`src/rtl/toggle_seq.sv`:
```
// toggle_seq: sequences an external bank of toggle cells through timed patterns.
// Handshake: start in IDLE, stop in CLR/RUN, one-cycle done on len-limited completion.
module toggle_seq #(
  parameter int unsigned WIDTH = 4,
  parameter int unsigned DIV   = 4,
  parameter int unsigned LENW  = 8
) (
  input  logic             clk,
  input  logic             rst,
  input  logic             start,
  input  logic             stop,
  input  logic [1:0]       mode,
  input  logic [LENW-1:0]  len,
  input  logic [WIDTH-1:0] q_fb,
  output logic [WIDTH-1:0] t_vec,
  output logic             clr_out,
  output logic             busy,
  output logic             done
);

  localparam int unsigned PW = (DIV > 1) ? $clog2(DIV) : 1;

  typedef enum logic [1:0] {
    S_IDLE = 2'd0,
    S_CLR  = 2'd1,
    S_RUN  = 2'd2,
    S_DONE = 2'd3
  } state_t;

  localparam logic [1:0] M_COUNT = 2'b00;
  localparam logic [1:0] M_BLINK = 2'b01;
  localparam logic [1:0] M_WALK  = 2'b10;

  state_t          state;
  state_t          state_nxt;
  logic [PW-1:0]   presc;
  logic [LENW-1:0] tick_cnt;
  logic [LENW-1:0] len_r;
  logic [1:0]      mode_r;
  logic            tick_c;
  logic            last_c;

  // A tick is the last prescaler cycle in RUN; a coinciding stop suppresses it.
  assign tick_c = (state == S_RUN) && (presc == PW'(DIV - 1)) && !stop;
  // The tick being issued is the final one of a len-limited run.
  assign last_c = (len_r != '0) && ((tick_cnt + LENW'(1)) == len_r);

  // State register
  always_ff @(posedge clk or negedge rst) begin
    if (!rst) state <= S_IDLE;
    else      state <= state_nxt;
  end

  // Run configuration latch, prescaler and saturating tick counter
  always_ff @(posedge clk or negedge rst) begin
    if (!rst) begin
      mode_r   <= 2'b00;
      len_r    <= '0;
      presc    <= '0;
      tick_cnt <= '0;
    end else begin
      if ((state == S_IDLE) && start) begin
        mode_r <= mode;
        len_r  <= len;
      end
      if (state == S_CLR) begin
        presc    <= '0;
        tick_cnt <= '0;
      end else if (state == S_RUN) begin
        presc <= (presc == PW'(DIV - 1)) ? '0 : presc + PW'(1);
        if (tick_c && (tick_cnt != '1)) tick_cnt <= tick_cnt + LENW'(1);
      end
    end
  end

  // Next-state logic; stop has priority over run completion
  always_comb begin
    state_nxt = state;
    case (state)
      S_IDLE: if (start) state_nxt = S_CLR;
      S_CLR:  state_nxt = stop ? S_IDLE : S_RUN;
      S_RUN: begin
        if (stop)                 state_nxt = S_IDLE;
        else if (tick_c && last_c) state_nxt = S_DONE;
      end
      S_DONE: state_nxt = S_IDLE;
      default: state_nxt = S_IDLE;
    endcase
  end

  // Output decode; t_vec is formed from q_fb only in tick cycles
  always_comb begin
    logic carry;
    t_vec   = '0;
    carry   = 1'b1;
    busy    = (state != S_IDLE);
    clr_out = (state == S_CLR);
    done    = (state == S_DONE);
    if (tick_c) begin
      case (mode_r)
        M_COUNT: begin
          for (int i = 0; i < WIDTH; i++) begin
            t_vec[i] = carry;
            carry    = carry & q_fb[i];
          end
        end
        M_BLINK: t_vec = '1;
        M_WALK: begin
          if (q_fb == '0) t_vec = WIDTH'(1);
          else            t_vec = q_fb | {q_fb[WIDTH-2:0], q_fb[WIDTH-1]};
        end
        default: t_vec = '0;
      endcase
    end
  end

endmodule

```
`config.mk`:
```
export PLATFORM = ihp-sg13g2
export DESIGN_NAME = toggle_seq
export DESIGN_NICKNAME = d
export VERILOG_FILES = /design/src/rtl/toggle_seq.sv
export SDC_FILE = /design/constraint.sdc
export NUM_CORES = 1
export LEC_CHECK = 0
export ABC_AREA = 0
export BUFFER_PORTS_ARGS = -buffer_cell sg13g2_buf_4
export CORE_AREA = 18 18 86 89
export CTS_CLUSTER_SIZE = 8
export DETAILED_ROUTE_END_ITERATION = 12
export DIE_AREA = 0 0 104 107
export GPL_ROUTABILITY_DRIVEN = 1
export PLACE_DENSITY_LB_ADDON = 0.2
export SLEW_MARGIN = 10
export SYNTH_ARGS = -nofsm -noshare
export SYNTH_HDL_FRONTEND = slang
export SYNTH_SLANG_ARGS = --single-unit
```
`constraint.sdc`:
```
create_clock -name clk -period 1.08 [get_ports clk]
set_input_delay 0.216 -clock clk [delete_from_list [all_inputs] [get_ports clk]]
set_output_delay 0.216 -clock clk [all_outputs]
set_load 0.02 [all_outputs]
```
==> flow_summary.yaml, run 1 <==
drt:
  vias: 1210
  firstDrtPassIters: 4
  ant_nets: 0
  wl_metal2_um: 2440
  vias_per_cell: 5.99
  metal4_length_um: 120
  routed-wl-metal3_um: 2090
  drc: 0
  dr.first_iter.drc_count: 70
  drt-wirelength-per-cell_um: 23.0
  routed_wl_um: 4650
placed_design:
  dpl.hpwl_um: 3720
  routabilityCongestion: 0.474
  port_buffers: 24
outcome:
  violations: "setup timing"
  outcome: "complete, but fails checks"
global_routing:
  antenna_found_initial: 0
  grt_first_pass_wirelength_um: 7470
  grt_max_degree: 9
  grt-ovfl-total: 0
  grt_usage_pct: 6.20
  grt_pass1_vias: 1224
yosys:
  syn-num-nets: 164
  netlist.area_leader.share_pct: 43.9
  seq_area_frac_synth_pct: 43.9
  synthTopCellsByArea: "dfrbpq_1 44%, mux2_1 8.9%, o21ai_1 5.2%"
  synth_warnings: 1
  synth_flop_cell: "dfrbpq_1"
  netlist_instances: 146
  synth_comb_area_leader: "simple AND/OR/NAND/NOR gates"
  synth_xor_area_share_pct: 5.91
  synth-compound-area-share_pct: 12.6
  synth.cell_area_um2: 2450
  syn_avg_cell_area_um2: 16.8
  yosys-mux-area-fraction_pct: 8.87
  yosysUniqueCellTypes: 32
  synth_most_common_cell: "dfrbpq_1"
  synth-seq-cells: 22
  yosysTopAreaCell: "dfrbpq_1"
  synth-simple-area-share_pct: 24.2
  synth_common_cells: "22 x dfrbpq_1, 14 x o21ai_1, 12 x mux2_1, 12 x nor2_1, 8 x nand2_1"
cts:
  clock_sinks: 22
  htreeDepth: 2
  cts-buffers-inserted: 5
  clk_latency_ns: 0.19
  clockBufferDepth: 2
  cts_hold_buffers: 0
  cts_root_buffer: "buf_2"
  clkTransAtPathRegs_ns: 0.06
  cts_tree: "done"
timing:
  relSlewSlack_pct: 90.8
  setup_viol: 6
  worst_slew_pin_slew_ns: 0.231
  drv_fanout: 0
  max_freq_mhz: 819
  rsz0062_at_grt: "true"
  final.setup.worst_slack_ns: -0.141
  skew_ns: 0.00197
  finalHoldViolCount: 0
  post-route-min-period_ns: 1.22
  period_share_pct: 113
  slew_viol_final: 0
power_and_ir_drop:
  p_clk_share_pct: 13.0
  p_sw_mw: 0.426
  p_per_area_nw_per_um2: 654
  power_frac_seq_pct: 67.2
  p_int_mw: 1.58
  fin_total_pwr_mw: 2.01
  power_frac_comb_pct: 19.8
  leakage_nw: 113
  p_sw_share_pct: 21.2
  vdd_drop_max_mv: 4.55
die:
  io_pins: 25
  rows: 18
  fp.dieH_um: 107
  die_area_um2: 11100
  coreArea_um2: 4600
  die_w_um: 104
  n_tap_cell: 0
  initial_core_util_pct: 53.3
critical_path:
  arrival_ns: 1.00
  reg2reg_depth: 6
  slowest_delay_ns: 0.19
  worstPathRequired_ns: 0.86
  critical_path.max_fanout: 5
  slowest_stage: "dfrbpq_1"
  endpoint_kind: "primary output"
  crit_type: "reg -> out"
  path_cells: "nand2b_2 > or3_2 > a221oi_1 > buf_4"
  critPathLaunchType: "register"
job:
  maxCapViolations: 0
cells_and_area:
  layout-drive-gt1-share_pct: 24.3
  postLayoutCoreUtil_pct: 66.6
  syn_to_final_growth_pct: 24.9
  final_nets: 220
  fill_cells: 242
  diodes: 0
min_path:
  hp-class: "in -> reg"
  holdPathStages: 2
stage by stage:
step           area [um2]  setup TNS, ns  cells  worst slack [ns]  hold WS (ns)
2_1_floorplan        2450              0    146            0.0482         0.269
3_3_place_gp         2870              0    186            0.0327         0.337
3_5_place_dp         2870              0    186            0.0106         0.340
4_1_cts              2980         -0.597    197            -0.163         0.137
5_1_grt              3070          -1.67    202            -0.211         0.113
6_report             3070         -0.407    202            -0.141         0.147
power by group through the flow:
stage	Combinational [mW]	Clock [mW]	Sequential, mW
4_1_cts	0.375	0.273	1.35
3_5_place_dp	0.363	0	1.36
2_1_floorplan	0.243	0	1.34
3_3_place_gp	0.346	0	1.36
5_1_grt	0.437	0.305	1.36
6_report	0.398	0.261	1.35
repair_timing:
item                                    in CTS  in global routing
pin swaps                                    2                  3
resized for setup                            5                 10
setup buffers                                5                  7
endpoints found under the setup margin       7                 21
layer usage:
layer / vias to the layer above / track usage (%) / part of all wire (%)
Metal4: 0 / 0 / 2.6
Metal3: 22 / 10.0 / 45
Metal1: 652 / - / -
Metal5: - / 0 / 0
Metal2: 536 / 15.6 / 52
registers in the layout (all words and copies together), names as in the netlist:
| register | cells |
|---|---|
| len_r | 8 |
| mode_r | 2 |
| presc | 2 |
| state | 2 |
| tick_cnt | 8 |
critical path, delay by kind of cell, from the launching register on:
| family | cells | cell delay [ns] |
|---|---|---|
| AOI/OAI and AO/OA | 1 | 0.15 |
| buffers and inverters | 1 | 0.17 |
| and+or+nand+nor | 2 | 0.30 |
| DFF | 1 | 0.19 |
path summary, 6_finish.rpt:
check                              end         from  slack (ns)
setup / recovery              t_vec[1]     state[0]       -0.14
hold / removal                state[1]         stop        0.15
setup reg to reg              state[0]  tick_cnt[3]       -0.04
hold reg to reg               len_r[5]     len_r[5]        0.35
max in group asynchronous  tick_cnt[7]          rst        0.60
min in group asynchronous     len_r[6]          rst        0.41
layout make-up:
cell class | instances | area [um2] | share of cell area (%)
multi-input combinational | 114 | 1290 | 42.0
clock inverter | 2 | 10.9 | 0.355
sequential | 22 | 1090 | 35.4
inverter | 6 | 34.5 | 1.12
timing repair buffer | 53 | 602 | 19.6
clock buffer | 5 | 45.4 | 1.48
kinds of logic (layout without fill, tap and decap cells):
family	after synthesis	after routing
and+or+nand+nor	63	63
AOI/OAI and AO/OA	29	29
DFF	22	22
muxes	12	12
xor gates and xnor gates	10	10
buffers and inverters	10	66
layout by cell type, fill, tap and decap left out, types with 7 or more instances in the layout:
cell type and count:
buf_1 26, mux2_1 12, nor2_1 12, o21ai_1 14, nand2_1 7, buf_4 23
dfrbpq_1 18, inv_1 7
Note: power is estimated with default switching activity, not from simulation.
==> inputs of run 2 (changes only) <==
CORE_AREA = 18 18 83 86   (was 18 18 86 89)
CTS_BUF_LIST = sg13g2_buf_8 sg13g2_buf_16   (was not set)
DIE_AREA = 0 0 101 104   (was 0 0 104 107)
clock period = 1.58 ns   (was 1.08 ns; I/O delays follow)
==> run 2 against run 1 <==
Net effect:
- the run now ends clean
- wire length shrank 0.77%
- core utilization increased by 3.6 points
- die area is 5.6% lower
- highest routed layer unchanged
- critical path type unchanged
- worst hold slack improved by 0.16 ns
- critical path depth stayed put
- clock power grew 44%
- combinational power is 39% lower
==> flow_summary.yaml, run 2 (synthesized netlist as in run 1, its figures left out) <==
job:
  maxCapViolations: 0
die:
  fp.dieH_um: 104
  io_pins: 25
  n_tap_cell: 0
  die_area_um2: 10500
  rows: 17
  coreArea_um2: 4130
  die_w_um: 101
  initial_core_util_pct: 59.4
timing:
  max_freq_mhz: 775
  rsz0062_at_grt: "false"
  finalHoldViolCount: 0
  slew_viol_final: 0
  worst_hold_slack_ns: 0.307
  post-route-min-period_ns: 1.29
  setup_viol: 0
  skew_ns: 0.00218
  worst_slew_pin_slew_ns: 0.297
  relSlewSlack_pct: 88.2
  drv_fanout: 0
  tns_ns: 0
  period_share_pct: 81.7
  final.setup.worst_slack_ns: 0.289
global_routing:
  grt_pass1_vias: 1126
  grt_max_degree: 9
  grt-ovfl-total: 0
  antenna_found_initial: 0
  grt_usage_pct: 6.42
  grt_first_pass_wirelength_um: 7340
cts:
  ctsResizeCount: 0
  clock_sinks: 22
  post-cts-setup-buffers: 0
  clk_latency_ns: 0.14
  clkTransAtPathRegs_ns: 0.03
  cts_hold_buffers: 0
  htreeDepth: 2
  clockBufferDepth: 2
  cts_root_buffer: "buf_8"
  cts-buffers-inserted: 5
  cts_tree: "done"
min_path:
  hp-start: "stop"
  hp-class: "in -> reg"
  holdPathEnd: "state[1]"
  holdPathStages: 2
critical_path:
  reg2reg_depth: 6
  worstPathRequired_ns: 1.26
  arrival_ns: 0.97
  r2r-start: "state[1]"
  critPathLaunchType: "register"
  crit_type: "reg -> out"
  endpoint_kind: "primary output"
  reg2reg_to: "state[0]"
  regToRegSetupSlack_ns: 0.30
  critical_path.max_fanout: 7
power_and_ir_drop:
  p_per_area_nw_per_um2: 533
  leakage_nw: 96.1
  fin_total_pwr_mw: 1.55
  vdd_drop_max_mv: 2.89
cells_and_area:
  fill_cells: 195
  layout-drive-gt1-share_pct: 20.0
  layout_commonest_cell: "buf_4"
  diodes: 0
  largestRegisters: "len_r: 8 flops, tick_cnt: 8 flops"
  final_nets: 198
  final_cell_mix: "24 x buf_4, 22 x dfrbpq_1, 14 x o21ai_1, 12 x nor2_1, 12 x mux2_1"
  syn_to_final_growth_pct: 18.3
  postLayoutCoreUtil_pct: 70.2
placed_design:
  routabilityCongestion: 0.464
  place_ws_ns: 0.309
  port_buffers: 24
  dpl.hpwl_um: 3620
drt:
  drc: 0
  drt-wirelength-per-cell_um: 25.7
  dr.first_iter.drc_count: 145
  vias: 1166
  vias_per_cell: 6.48
  routed_wl_um: 4620
  firstDrtPassIters: 4
  ant_nets: 0
outcome:
  outcome: "finished clean"
run 2: worst max path at each step:
stage,start,to,depth (start not counted)
floorplan,state[0],t_vec[1],4
global placement,stop,state[0],6
detailed placement,stop,state[0],6
CTS,state[1],t_vec[2],4
global route,state[1],t_vec[2],4
finish,state[1],t_vec[1],4
run 2: layer usage:
metal	wire length (um)	GRT usage, %	vias to the layer above
Metal1	-	-	605
Metal3	1830	8.41	26
Metal4	140	0	0
Metal2	2640	18.9	535
Metal5	0	0	-
run 2: through the flow:
| step | instance area [um2] | cells |
|---|---|---|
| floorplan | 2450 | 146 |
| global placement | 2770 | 173 |
| detailed placement | 2770 | 173 |
| CTS | 2900 | 180 |
| global route | 2900 | 180 |
| finish | 2900 | 180 |
run 2: worst max-delay path, cell delays in order, from the launching register on:
cell and delay [ns]:
dfrbpq_1 0.25, nand2_2 0.09, or3_2 0.22, a221oi_1 0.12
buf_4 0.15
run 2: area by class of cell:
cell class | instances | area, um2 | share of cell area (%)
inverters | 6 | 32.7 | 1.13
repair buffers | 31 | 399 | 13.8
clock inverters | 2 | 10.9 | 0.375
flip-flops and latches | 22 | 1080 | 37.1
clock buffers | 5 | 118 | 4.06
multi-input cells | 114 | 1260 | 43.6
run 2: where the power goes:
group	switching, mW	total, mW	internal [mW]
clock	0.139	0.376	0.237
sequential	0.0673	0.928	0.861
combinational	0.105	0.243	0.138
==> inputs of run 3 (changes only) <==
ABC_AREA = 1   (was 0)
CORE_AREA = 18 18 86 89   (was 18 18 83 86)
DIE_AREA = 0 0 104 107   (was 0 0 101 104)
clock period = 1 ns   (was 1.58 ns; I/O delays follow)
==> run 3 against run 2 <==
Net effect:
- the run now ends with setup timing unresolved
- via count rose by 6.0%
- largest cell class is now registers
- first-iteration DRC count is 52% lower
- critical path depth rose by 11
- critical endpoint is now state[0]
- flip-flop and latch count did not move
- clock skew increased by 0.00068 ns
- die area up 5.9%
==> flow_summary.yaml, run 3 <==
outcome:
  outcome: "complete, but fails checks"
  violations: "setup timing"
drt:
  routed_wl_um: 4420
  vias: 1236
  firstDrtPassIters: 4
  routed-wl-metal3_um: 1850
  vias_per_cell: 5.30
  dr.first_iter.drc_count: 69
  drc: 0
  ant_nets: 0
  wl_metal2_um: 2410
  drt-wirelength-per-cell_um: 19.0
  highest_layer: "Metal4"
  metal4_length_um: 153
cells_and_area:
  final_nets: 250
  post-route-cell-area_um2: 3090
  syn_to_final_growth_pct: 41.9
  layout_commonest_cell: "buf_1"
  fin_cells: 233
  layout-drive-gt1-share_pct: 23.2
  largestRegisters: "len_r: 8 flops, tick_cnt: 8 flops"
  diodes: 0
  postLayoutCoreUtil_pct: 67.0
  final_cell_mix: "44 x buf_1, 25 x buf_4, 23 x inv_1, 22 x nand2_1, 19 x dfrbpq_1"
timing:
  finalHoldViolCount: 0
  drv_fanout: 0
  period_share_pct: 125
  max_freq_mhz: 799
  post-route-min-period_ns: 1.25
  worst_slew_pin_slew_ns: 0.240
  final.setup.worst_slack_ns: -0.251
  setup_viol: 12
  slew_viol_final: 0
  relSlewSlack_pct: 90.4
  rsz0062_at_grt: "true"
  tns_ns: -2.27
  skew_ns: 0.00286
job:
  maxCapViolations: 0
cts:
  clkTransAtPathRegs_ns: 0.03
  cts-buffers-inserted: 5
  cts_tree: "done"
  clk_latency_ns: 0.14
  clock_sinks: 22
  cts_root_buffer: "buf_8"
  htreeDepth: 2
  cts_hold_buffers: 0
  clockBufferDepth: 2
critical_path:
  path_buf_inv: 10
  slowest_stage: "dfrbpq_2"
  critical_path.max_fanout: 2
  arrival_ns: 1.28
  crit_type: "reg -> reg"
  critPathLaunchType: "register"
  endpoint_kind: "register"
  slowest_delay_ns: 0.18
  worstPathRequired_ns: 1.03
  path_cells: "nor2b_2 > nand2b_1 > buf_1 > buf_1 > buf_1 > buf_1 > buf_1 > buf_1 > buf_1 > buf_1 > buf_2 > inv_1 > nand2_1 > nand2_1 > nor2b_1"
  critPathTopFamily: "buffers and inverters"
  cp_common_cell: "buf_1"
yosys:
  syn_avg_cell_area_um2: 14.5
  synth.cell_area_um2: 2180
  synthTopCellsByArea: "dfrbpq_1 50%, nand2_1 8.3%, nor2_1 7.0%"
  synth_common_cells: "25 x nand2_1, 22 x dfrbpq_1, 21 x nor2_1"
  synth-simple-area-share_pct: 24.0
  netlist_instances: 150
  synth-seq-cells: 22
  synth_warnings: 1
  synth_comb_area_leader: "simple AND/OR/NAND/NOR gates"
  syn-num-nets: 168
  yosys-mux-area-fraction_pct: 1.67
  seq_area_frac_synth_pct: 49.5
  synth_most_common_cell: "nand2_1"
  yosysTopAreaCell: "dfrbpq_1"
  yosysUniqueCellTypes: 22
  synth_flop_cell: "dfrbpq_1"
  synth-compound-area-share_pct: 12.6
  synth_xor_area_share_pct: 6.01
  netlist.area_leader.share_pct: 49.5
power_and_ir_drop:
  fin_total_pwr_mw: 3.20
  leakage_nw: 118
  p_per_area_nw_per_um2: 1040
  vdd_drop_max_mv: 14.4
die:
  fp.dieH_um: 107
  coreArea_um2: 4600
  initial_core_util_pct: 47.2
  die_w_um: 104
  die_area_um2: 11100
  n_tap_cell: 0
  rows: 18
  io_pins: 25
placed_design:
  dp.cells: 208
  routabilityCongestion: 0.568
  dpl.hpwl_um: 3420
  dpl_cell_area_um2: 2790
  port_buffers: 24
global_routing:
  grt_pass1_vias: 1236
  grt-ovfl-total: 0
  antenna_found_initial: 0
  grt_max_degree: 9
  grt_usage_pct: 6.39
  grt_first_pass_wirelength_um: 7540
min_path:
  hp-class: "in -> async"
run 3: cell types whose count changed after synthesis, moves of 4 or more:
cell      before  now
mux2_1        12    2
nand2b_1       6    2
nor4_1         4    0
a21oi_1        5   16
nor2_1        12   21
nand2_1        8   25
inv_1          6   20
run 3: path summary, 6_finish.rpt:
path | slack [ns] | start | to | depth (start not counted)
setup / recovery | -0.25 | state[1] | state[0] | 15
hold / removal | 0.23 | rst | len_r[5] | 1
setup reg to reg | -0.25 | state[1] | state[0] | 15
hold reg to reg | 0.31 | len_r[1] | len_r[1] | 2
max in group asynchronous | 0.46 | rst | tick_cnt[6] | 2
min in group clk | 0.23 | mode[0] | mode_r[0] | 3
run 3: what timing repair did:
item                       4_1_cts  5_1_grt
resized for setup                8        1
pin swaps                        2        2
setup endpoints to repair       13       13
setup buffers                   19        2
run 3: cell families after synthesis:
family,after synthesis
and+or+nand+nor,65
muxes,2
DFF,22
xor gates and xnor gates,9
AOI/OAI and AO/OA,29
buffers and inverters,23
run 3: routing by layer:
layer | vias up | track usage [%]
Metal3 | 36 | 8.86
Metal4 | 0 | 0.229
Metal2 | 531 | 17.9
Metal1 | 669 | -
Metal5 | - | 0
run 3: power by group:
group	switching, mW	internal (mW)	total [mW]
clock	0.229	0.378	0.607
sequential	0.0991	1.57	1.66
combinational	0.495	0.434	0.929
total	0.824	2.38	3.20
run 3: layout make-up:
type / count / area, um2
repair buffers: 76 / 746
inverters: 22 / 127
clock buffers: 5 / 118
clock inverters: 3 / 16.3
multi-input cells: 105 / 996
fillers: 221 / 1520
flip-flops and latches: 22 / 1080
run 3: per-stage QoR:
step	hold WS [ns]	setup WS (ns)
2_1_floorplan	0.256	-0.151
3_3_place_gp	0.300	-0.137
3_5_place_dp	0.309	-0.191
4_1_cts	0.227	-0.195
5_1_grt	0.221	-0.369
6_report	0.230	-0.251
